$ cat src/rtl/aes_pkg.sv
// Shared types and constants for the AES request arbiter and its helpers.
package aes_pkg;

    localparam int AES_BLK_W = 128;

    typedef enum logic [1:0] {
        IDLE,
        ISSUE,
        WAIT,
        RESP
    } arb_state_t;

    typedef struct packed {
        logic                 is_key;
        logic [AES_BLK_W-1:0] data;
    } req_t;

endpackage

$ cat src/rtl/aes_rr_pick.sv
// Combinational round-robin picker: first valid line at or above rr_ptr, wrapping.
module aes_rr_pick #(
    parameter int NREQ = 2,
    parameter int PW   = 1
) (
    input  logic [NREQ-1:0] req_valid,
    input  logic [PW-1:0]   rr_ptr,
    output logic [NREQ-1:0] grant,
    output logic [PW-1:0]   grant_idx,
    output logic            any
);

    localparam int SW = PW + 1;

    logic [SW-1:0] cand;

    // Walk the lines starting at rr_ptr and keep the first valid one found.
    always_comb begin
        grant     = '0;
        grant_idx = '0;
        any       = 1'b0;
        cand      = '0;
        for (int k = 0; k < NREQ; k++) begin
            cand = {1'b0, rr_ptr} + SW'(k);
            if (cand >= SW'(NREQ)) begin
                cand = cand - SW'(NREQ);
            end
            if (!any && req_valid[cand[PW-1:0]]) begin
                any                    = 1'b1;
                grant_idx              = cand[PW-1:0];
                grant[cand[PW-1:0]]    = 1'b1;
            end
        end
    end

endmodule

$ cat src/rtl/aes_req_arbiter.sv
// Shares one AES engine between NREQ requesters: round-robin grant, engine
// start/key-load sequencing, no-key and hung-engine guards, per-owner response.
module aes_req_arbiter
    import aes_pkg::*;
#(
    parameter int NREQ        = 2,
    parameter int TIMEOUT_CYC = 64,
    parameter int CW          = 7
) (
    input  logic                      clk,
    input  logic                      rst,
    input  logic [NREQ-1:0]           req_valid,
    output logic [NREQ-1:0]           req_ready,
    input  logic [NREQ-1:0]           req_is_key,
    input  logic [NREQ*AES_BLK_W-1:0] req_data,
    output logic [NREQ-1:0]           rsp_valid,
    input  logic [NREQ-1:0]           rsp_ready,
    output logic [AES_BLK_W-1:0]      rsp_data,
    output logic                      rsp_err,
    output logic                      eng_start,
    output logic                      eng_key_load,
    output logic [AES_BLK_W-1:0]      eng_din,
    input  logic                      eng_done,
    input  logic [AES_BLK_W-1:0]      eng_dout,
    output logic                      busy
);

    localparam int PW = (NREQ > 2) ? 2 : 1;

    arb_state_t    state;
    logic          key_loaded;
    logic [PW-1:0] rr_ptr;
    logic [PW-1:0] owner;
    req_t          op;
    logic [CW-1:0] tmo_cnt;
    logic [CW-1:0] cnt_next;
    logic          tmo_hit;

    logic [NREQ-1:0] pick_grant;
    logic [PW-1:0]   pick_idx;
    logic            pick_any;
    req_t            cand_req;

    aes_rr_pick #(
        .NREQ (NREQ),
        .PW   (PW)
    ) u_pick (
        .req_valid (req_valid),
        .rr_ptr    (rr_ptr),
        .grant     (pick_grant),
        .grant_idx (pick_idx),
        .any       (pick_any)
    );

    // Gather the picked requester's kind and operand for latching at grant.
    always_comb begin
        cand_req.is_key = req_is_key[pick_idx];
        cand_req.data   = req_data[AES_BLK_W*int'(pick_idx) +: AES_BLK_W];
    end

    // The accept pulse is same-cycle with the grant decision so the requester
    // sees the handshake while its data is still being latched.
    assign req_ready = (state == IDLE && pick_any && !rst) ? pick_grant : '0;
    assign busy      = (state != IDLE);
    assign eng_din   = (state != IDLE) ? op.data : '0;

    assign cnt_next  = tmo_cnt + CW'(1);
    assign tmo_hit   = (cnt_next == CW'(TIMEOUT_CYC - 1));

    // Main job sequencer: grant, issue to engine, wait with timeout, respond.
    always_ff @(posedge clk) begin
        if (rst) begin
            state        <= IDLE;
            key_loaded   <= 1'b0;
            rr_ptr       <= '0;
            owner        <= '0;
            op           <= '0;
            tmo_cnt      <= '0;
            rsp_valid    <= '0;
            rsp_data     <= '0;
            rsp_err      <= 1'b0;
            eng_start    <= 1'b0;
            eng_key_load <= 1'b0;
        end else begin
            eng_start    <= 1'b0;
            eng_key_load <= 1'b0;
            case (state)
                IDLE: begin
                    if (pick_any) begin
                        owner  <= pick_idx;
                        op     <= cand_req;
                        rr_ptr <= (pick_idx == PW'(NREQ - 1)) ? '0 : pick_idx + PW'(1);
                        if (cand_req.is_key || key_loaded) begin
                            eng_start    <= 1'b1;
                            eng_key_load <= cand_req.is_key;
                        end
                        state <= ISSUE;
                    end
                end
                ISSUE: begin
                    if (!op.is_key && !key_loaded) begin
                        rsp_err   <= 1'b1;
                        rsp_data  <= '0;
                        rsp_valid <= NREQ'(1) << owner;
                        state     <= RESP;
                    end else begin
                        tmo_cnt <= '0;
                        state   <= WAIT;
                    end
                end
                WAIT: begin
                    tmo_cnt <= cnt_next;
                    if (eng_done) begin
                        rsp_data  <= op.is_key ? '0 : eng_dout;
                        rsp_err   <= 1'b0;
                        rsp_valid <= NREQ'(1) << owner;
                        if (op.is_key) begin
                            key_loaded <= 1'b1;
                        end
                        state <= RESP;
                    end else if (tmo_hit) begin
                        rsp_data  <= '0;
                        rsp_err   <= 1'b1;
                        rsp_valid <= NREQ'(1) << owner;
                        if (op.is_key) begin
                            key_loaded <= 1'b0;
                        end
                        state <= RESP;
                    end
                end
                RESP: begin
                    if (rsp_ready[owner]) begin
                        rsp_valid <= '0;
                        rsp_data  <= '0;
                        rsp_err   <= 1'b0;
                        state     <= IDLE;
                    end
                end
                default: state <= IDLE;
            endcase
        end
    end

endmodule

$ cat config.mk
export PLATFORM = asap7
export DESIGN_NAME = aes_req_arbiter
export DESIGN_NICKNAME = d
export VERILOG_FILES = /design/src/rtl/aes_pkg.sv /design/src/rtl/aes_rr_pick.sv /design/src/rtl/aes_req_arbiter.sv
export SDC_FILE = /design/constraint.sdc
export NUM_CORES = 1
export LEC_CHECK = 0
export ABC_AREA = 1
export BUFFER_PORTS_ARGS = -buffer_cell BUFx2_ASAP7_75t_R
export CORE_AREA = 1 1 21.5 21.7
export CORNER = WC
export DETAILED_ROUTE_END_ITERATION = 12
export DIE_AREA = 0 0 22.5 22.7
export PLACE_DENSITY = 0.76
export SLEW_MARGIN = 40
export SYNTH_ARGS = -nofsm -noshare
export SYNTH_HDL_FRONTEND = slang
export SYNTH_SLANG_ARGS = --single-unit
$ cat constraint.sdc
# times in ps, capacitances in fF
create_clock -name clk -period 550 [get_ports clk]
set_input_delay 27.5 -clock clk [delete_from_list [all_inputs] [get_ports clk]]
set_output_delay 27.5 -clock clk [all_outputs]
set_load 0.5 [all_outputs]
==> metrics, run 1 <==
Yosys reg bits 274; CTS sink cnt 274; placed cell count 2258; IO buf count 656; final hold viol count 97; Ys Warns 1; crit path DAT 519 ps; Cell Area, Synth 195.2 um2; post-route setup TNS 0 ps; CTS Buf Count 37; pins over their slew limit 0; post-DR wirelength/cell 2.611 um; Syn Inst Count 1541; htree depth 2; HP Class in -> reg; ANT nets after route 0; Worst setup EP type primary output; Tot Pwr 0.001668 W; vias in the first global route 18.47k; Tmin final 546.3 ps; post-DP HPWL 4431 um; Clock Path Buffers 3; outcome complete, but fails checks; Skew-Pair Late Insertion Delay 148 ps; die height 22.70 um; Design Area, Final 326.4 um2; number of distinct library cells after synthesis 27; total die area 510.8 um2; Seq/Total Area, Yosys 40.94%; Ports 657; final non-filler cell total 3357; Achievable Freq 1830 MHz; first-pass GRT wire length 9863 um; router iterations before antenna repair 4; Placer Congestion 0.6227; Routed WL 8764 um; final setup slack of the worst path 3.669 ps; Initial Utilization 46.47%; Max rail drop VDD 2615 uV; post-route clock period utilization 99.33%; largest net degree at the start of global routing 129; Final nets 3576; Placement Setup Slack 58.40 ps; Worst slew margin 25.78%; Root Buffer BUFx4; Fillers 1293; Tightest Pin Transition 237.5 ps; CP startpoint kind flop; diode count 0; Via-to-Cell Ratio 7.085; # setup viols final 0; die width 22.50 um; Post-Syn Area per Cell 0.1266 um2; final hold slack -30.99 ps; failing checks hold timing; Setup Skew 13.69 ps; total gr overflow 0; PD cells 5110 mW/mm2; max cap viols 0; Total Routing Usage GR 15.21%; CP required 523 ps; placed inst area 240.3 um2; Via Count 23.79k; worst-path maximum fanout 71; share of cells above drive strength 1 61.03%; dominant synthesized flop cell DFFHQNx1; CP Class reg -> out; Syn Nets 1934; drt initial violations 497; Core Box Area 420.0 um2; Remaining DRCs 0; leakage 4557 nW; Rows 76; clk slew on worst S/H paths 23 ps; CTS tree built; Synth async-reset ratio 0%; Synth-to-Final Area Change 67.27%
==> cells in the mapped netlist, types with 7 or more instances <==
| library cell | instances | share of area [%] |
|---|---|---|
| AO32x1 | 64 | 3.8 |
| AO22x1 | 120 | 8.1 |
| INVx1 | 280 | 6.3 |
| AO22x2 | 8 | 0.60 |
| AOI21x1 | 139 | 8.3 |
| BUFx2 | 107 | 4.0 |
| NOR2x1 | 17 | 0.76 |
| BUFx3 | 13 | 0.58 |
| AND2x2 | 135 | 6.1 |
| OAI21x1 | 134 | 8.0 |
| NAND2x1 | 138 | 6.2 |
| BUFx12f | 10 | 1.3 |
| AO21x1 | 74 | 3.3 |
| AND3x1 | 7 | 0.31 |
| DFFHQNx1 | 274 | 41 |
==> metal layers <==
layer	routed length, um	global-route usage [%]
M5	688	6.341
M4	1630	10.15
M2	2226	29.66
M6	11	0
M7	16	0
M3	4191	29.06
==> what timing repair did <==
action | in CTS | in global routing
setup endpoints to repair | 109 | 108
setup buffers | 2 | 1
hold endpoints to repair | 268 | 263
resized for setup | 6 | 6
hold buffers | 467 | 561
pin swaps | 0 | 1
==> through the flow <==
stage,utilization (%),hold WS [ps]
after floorplan,-,40.22
after global placement,57.06,65.87
after detailed placement,57.22,66.13
after CTS,67.41,-86.46
after global routing,77.73,-41.12
final,77.73,-30.99
==> report_power, final <==
part           internal, W  switching [W]  total [W]
clock             0.000213       0.000184   0.000397
sequential        0.000573      0.0000235   0.000598
combinational     0.000322       0.000347   0.000673
total              0.00111       0.000555    0.00167
==> kinds of logic (layout without fill, tap and decap cells) <==
family                 after synthesis  after routing  share of synthesized area, %
AO/OA/AOI/OAI                      549            549                         32.72
buffers and inverters              413           2077                         12.41
AND/OR/NAND/NOR                    304            304                         13.84
flip-flops                         274            274                         40.94
XOR/XNOR                             1              1                       0.08218
==> layout by cell type, fill, tap and decap left out, types with 2 or more instances in the layout <==
master	synthesis	final
AO22x2	8	8
AO32x1	64	64
BUFx10	1	3
BUFx16f	0	7
DFFHQNx1	274	272
BUFx12f	10	3
AND3x1	7	6
AND2x2	135	135
OA21x2	4	4
BUFx4f	0	9
AO21x1	74	74
BUFx2	107	1712
DFFHQNx2	0	2
INVx2	1	2
NAND2x1	138	137
AOI21x1	139	139
AO22x1	120	120
NAND3x1	4	4
BUFx3	13	6
OA211x2	4	4
INVx1	280	278
BUFx6f	1	11
BUFx4	0	6
OAI21x1	134	134
BUFx8	0	34
NOR2x1	17	17
INVx3	0	4
==> sequential cells by signal (all words and copies together) (netlist names), 2 cells and up <==
| name | count |
|---|---|
| tmo_cnt | 7 |
| state | 2 |
| rsp_valid | 2 |
| op | 129 |
| rsp_data | 128 |
==> worst paths after layout <==
path | from | end | slack [ps] | cells past startpoint
min | req_data[139] | op[11] | -31 | 4
max reg2reg | state[0] | rsp_data[121] | 13 | 12
max | state[0] | req_ready[0] | 4 | 5
min reg2reg | rsp_err | rsp_err | 82 | 1
==> worst max-delay path: stages (launching register included) <==
cell and delay [ps]:
DFFHQNx2 93, NAND2x2 22, NOR2x1 38, AND3x1 68
BUFx10 58, BUFx2 54
==> area by class of cell <==
cell class                      count  area (um2)  area share [%]
Clock inverter                      4      0.2916         0.08933
Sequential cell                   274       79.93           24.49
Clock buffer                       57       8.136           2.492
Tap cell                          152       4.432           1.358
Inverter                          281       12.36           3.788
Timing Repair Buffer             1735       130.2           39.88
Multi-Input combinational cell    854       91.11           27.91
Power figures use the tool's default switching activity.
==> run 2: changes to the inputs <==
- clock period: 550 -> 530 ps (I/O delays scaled with it)
==> run 2 against run 1 <==
Effect of this change:
- the run still ends with hold timing unresolved
- first-iteration DRC count increased by 5.0%
- die area unchanged
- sequential cell count is the same
- worst hold slack worse by 3.1 ps
- register-to-register slack about the same
- worst setup slack better by 6.2 ps
- wire length shrank 1.8%
- sequential power increased by 3.8%
- global-route usage is 0.15 points lower
==> metrics, run 2 (synthesized netlist as in run 1, its figures left out) <==
outcome complete, but fails checks; failing checks hold timing; Via-to-Cell Ratio 7.026; htree depth 2; Root Buffer BUFx4; Max rail drop VDD 2423 uV; CP startpoint kind flop; ANT nets after route 0; Synth-to-Final Area Change 66.87%; total die area 510.8 um2; final non-filler cell total 3351; Placer Congestion 0.6202; Worst setup EP type primary output; cell family with most CP delay simple AND/OR/NAND/NOR gates; post-DP HPWL 4420 um; router iterations before antenna repair 5; CTS sink cnt 274; final hold viol count 147; CTS tree built; cell count along the critical path 4; Largest register FFs 129; die height 22.70 um; leading registers by flop count op (129), rsp_data (128), tmo_cnt (7); # setup viols final 0; CP endpoint eng_din[26]; placed inst area 239.9 um2; Critical R2R Capture op[64]; Core Box Area 420.0 um2; Clock Path Buffers 3; vias in the first global route 18.51k; HP Class in -> reg; IO buf count 656; PD cells 5315 mW/mm2; first-pass GRT wire length 9800 um; clk slew on worst S/H paths 23 ps; Routed WL 8604 um; CP bufs+invs 2; Total Routing Usage GR 15.06%; Tmin final 520.1 ps; drt initial violations 522; total gr overflow 0; post-DR wirelength/cell 2.568 um; CP required 503 ps; diode count 0; R2R depth 9; largest net degree at the start of global routing 93; Achievable Freq 1923 MHz; crit path DAT 494 ps; final hold slack -34.12 ps; Via Count 23.54k; Initial Utilization 46.47%; Top reg by flops op; worst-path maximum fanout 60; Crit path largest cell delay 105 ps; leakage 4490 nW; Hold Crit Start req_data[251]; slowest CP cell DFFHQNx2; Fillers 1268; placed cell count 2254; Remaining DRCs 0; share of cells above drive strength 1 60.99%; post-route clock period utilization 98.13%; Worst Setup SP state[0]; Skew-Pair Late Insertion Delay 151 ps; R2R Setup Slk 13 ps; Tightest Pin Transition 199.6 ps; Setup Skew 16.04 ps; Hold Path Depth 4; Ports 657; pins over their slew limit 0; Worst slew margin 37.63%; CTS Buf Count 36; CP Class reg -> out; FF-to-FF Start state[0]; commonest non-fill, non-tap cell in the layout BUFx2; Design Area, Final 325.6 um2; commonest non-fill, non-tap cells in the layout BUFx2, INVx1, DFFHQNx1; Final nets 3567; CP Cell Sequence NAND2x2 -> BUFx6f -> AND2x2 -> BUFx2; Rows 76; die width 22.50 um; max cap viols 0
==> run 2: cell count changes in the layout (fill, tap and decap cells not counted), sizes merged <==
| cell | delta |
|---|---|
| BUF | -7 |
| INV | +1 |
==> run 2: power by group <==
group          internal [W]  switching (W)  total (W)
logic              0.000330       0.000358   0.000692
registers          0.000595      0.0000255   0.000621
clock network      0.000229       0.000188   0.000417
==> run 2: worst min path at each step <==
stage                    to  slack [ps]
global route         op[47]         -42
CTS                   op[0]         -89
detailed placement   op[44]          65
floorplan           op[100]          39
finish              op[123]         -34
global placement     op[44]          65
==> run 2: cell type report <==
cell class                 instances  area, um2  area share [%]
clock buffer                      58      8.340           2.561
clock inverter                     5     0.4082          0.1254
tap                              152      4.432           1.361
timing repair buffer            1727      129.0           39.62
sequential                       274      79.93           24.54
multi-input combinational        854      91.17           28.00
inverter                         281      12.36           3.797
==> run 2: tightest hold or removal path: stages <==
cell    delay, ps
BUFx2          23
AO22x1         28
AO22x1         30
BUFx2          28
==> run 2: per-stage QoR <==
stage	setup slack (ps)	power [W]	utilization [%]	setup TNS (ps)	hold slack (ps)
global route	-2.661	0.001765	77.54	-12.06	-41.98
global placement	48.95	0.001112	56.99	0	64.87
floorplan	103.6	0.001001	-	0	39.22
CTS	5.426	0.001590	67.39	0	-88.64
finish	9.919	0.001731	77.54	0	-34.12
detailed placement	39.58	0.001116	57.13	0	65.21
==> run 2: repair_timing <==
item                                    4_1_cts  5_1_grt
setup buffers                                 2        1
resized for setup                             6       17
hold endpoints to repair                    269      267
pin swaps                                     0        1
cloned                                        0        1
hold buffers                                466      559
endpoints found under the setup margin      126      164
==> run 2: per-layer routing <==
metal  up-vias  wire length, um  track usage [%]
M1        8323                -                -
M2       11610             2250            29.19
M3        2931             4020            28.34
M4         659             1619            10.15
M5          16              691            6.938
M6          10               10                0
M7           -               11                0
==> run 3: changes to the inputs <==
- CORE_AREA: 1 1 21.5 21.7 -> default
- CORE_ASPECT_RATIO: default -> 0.5
- CORE_UTILIZATION: default -> 50
- DIE_AREA: 0 0 22.5 22.7 -> default
- PLACE_DENSITY: 0.76 -> 0.81
==> run 3 against run 2 <==
Effect of this change:
- the flow now finishes without violations
- via count down 6.4%
- final area decreased by 4.2%
- clock skew down 5.2 ps
- sequential share of layout area grew 1.1 points
==> metrics, run 3 (synthesized netlist as in run 1, its figures left out) <==
Setup Skew 10.86 ps; crit path DAT 604 ps; placed cell count 2235; leakage 4241 nW; Initial Utilization 50.86%; Synth-to-Final Area Change 59.81%; PD cells 5207 mW/mm2; die width 29.94 um; CTS sink cnt 274; vias in the first global route 17.88k; CTS Buf Count 15; total gr overflow 0; Max rail drop VDD 2977 uV; Via-to-Cell Ratio 6.999; commonest non-fill, non-tap cell in the layout BUFx2; HP Class in -> reg; leading registers by flop count op (129), rsp_data (128), tmo_cnt (7); Core Box Area 383.7 um2; Worst slew margin 44.22%; share of cells above drive strength 1 58.64%; Clock Path Buffers 3; CP required 618 ps; R2R depth 10; Total Routing Usage GR 15.70%; max cap viols 0; final hold slack 0.6124 ps; CP Class reg -> reg; diode count 0; RSZ-0062 raised after global routing yes; CP startpoint kind flop; Comb pwr share 40.0%; Skew-Pair Late Insertion Delay 118 ps; final non-filler cell total 3150; Via Count 22.05k; Placement Setup Slack 48.36 ps; outcome finished, final reports clean; Final nets 3408; # setup viols final 0; router iterations before antenna repair 5; Worst setup EP type flop; Largest register FFs 129; drt initial violations 608; Net Sw Power 0.0005328 W; Clk pwr share 22.0%; htree depth 1; post-DP HPWL 4377 um; Top reg by flops op; first-pass GRT wire length 9586 um; clk slew on worst S/H paths 27 ps; commonest non-fill, non-tap cells in the layout BUFx2, INVx1, DFFHQNx1; Ports 657; sw frac 32.81%; IO buf count 656; Achievable Freq 1935 MHz; Hold Path Depth 4; Flop pwr share 38.0%; Tmin final 516.8 ps; post-DR wirelength/cell 2.490 um; final hold viol count 0; Rows 51; largest net degree at the start of global routing 81; ANT nets after route 0; CTS tree built; final setup slack of the worst path 13.16 ps; P_int 0.001087 W; Routed WL 7843 um; Remaining DRCs 0; total die area 478.1 um2; worst-path maximum fanout 20; pins over their slew limit 0; Tot Pwr 0.001624 W; Root Buffer BUFx8; post-route clock period utilization 97.52%; die height 15.97 um; Tightest Pin Transition 178.5 ps; Placer Congestion 0.6262
run 3: cell count changes in the layout (fill, tap and decap cells not counted), moves of 2 or more:
cell,change
BUFx4,-5
INVx3,-3
BUFx8,-28
BUFx16f,+13
BUFx3,+5
BUFx12f,-2
BUFx2,-154
BUFx4f,-4
run 3: layer usage:
metal  routed length [um]  track usage [%]  part of all wire [%]
M2                   1998            29.41                    25
M3                   3869            31.55                    49
M4                   1081            6.317                    14
M5                    867            9.695                    11
M6                     14           0.4424                  0.18
M7                     12                0                  0.15
run 3: critical path, stage by stage, from the launching register on:
cell and delay (ps):
DFFHQNx2 117, BUFx3 45, NOR2x2 20, INVx1 21, AO21x1 38, AOI21x1 31, INVx2 22, OAI21x1 37
BUFx5 87, OAI21x1 30, AOI21x1 27
run 3: area by class of cell:
type	instances	area, um2
flip-flops and latches	274	79.93
fillers	1419	71.82
repair buffers	1589	118.7
multi-input cells	854	91.10
clock buffers	23	5.992
well taps	128	3.732
clock inverters	1	0.07290
inverters	281	12.36
run 3: power by group through the flow:
| stage | sequential (W) | clock [W] | combinational (W) |
|---|---|---|---|
| 2_1_floorplan | 0.000629 | 0 | 0.000371 |
| 3_3_place_gp | 0.000631 | 0 | 0.000484 |
| 3_5_place_dp | 0.000632 | 0 | 0.000491 |
| 4_1_cts | 0.000615 | 0.000353 | 0.000569 |
| 5_1_grt | 0.000620 | 0.000367 | 0.000669 |
| 6_report | 0.000618 | 0.000357 | 0.000649 |
run 3: final timing paths:
check,start,end,slack [ps]
min reg2reg,rsp_err,rsp_err,79
max,state[0],rsp_data[57],13
max reg2reg,state[0],rsp_data[57],13
min,req_data[205],op[77],0.6
run 3: stage by stage:
stage,area [um2],util [%],TNS [ps]
after floorplan,195.2,-,0
after global placement,239.1,62.31,0
after detailed placement,239.6,62.45,0
after CTS,278.9,72.68,0
after global routing,311.9,81.28,-15.95
final,311.9,81.28,0
run 3: timing repair:
action                                  4_1_cts  5_1_grt
hold buffers                                453      430
endpoints found under the setup margin       78       79
setup buffers                                 1        2
resized for setup                             3        4
endpoints found under the hold margin       265      234
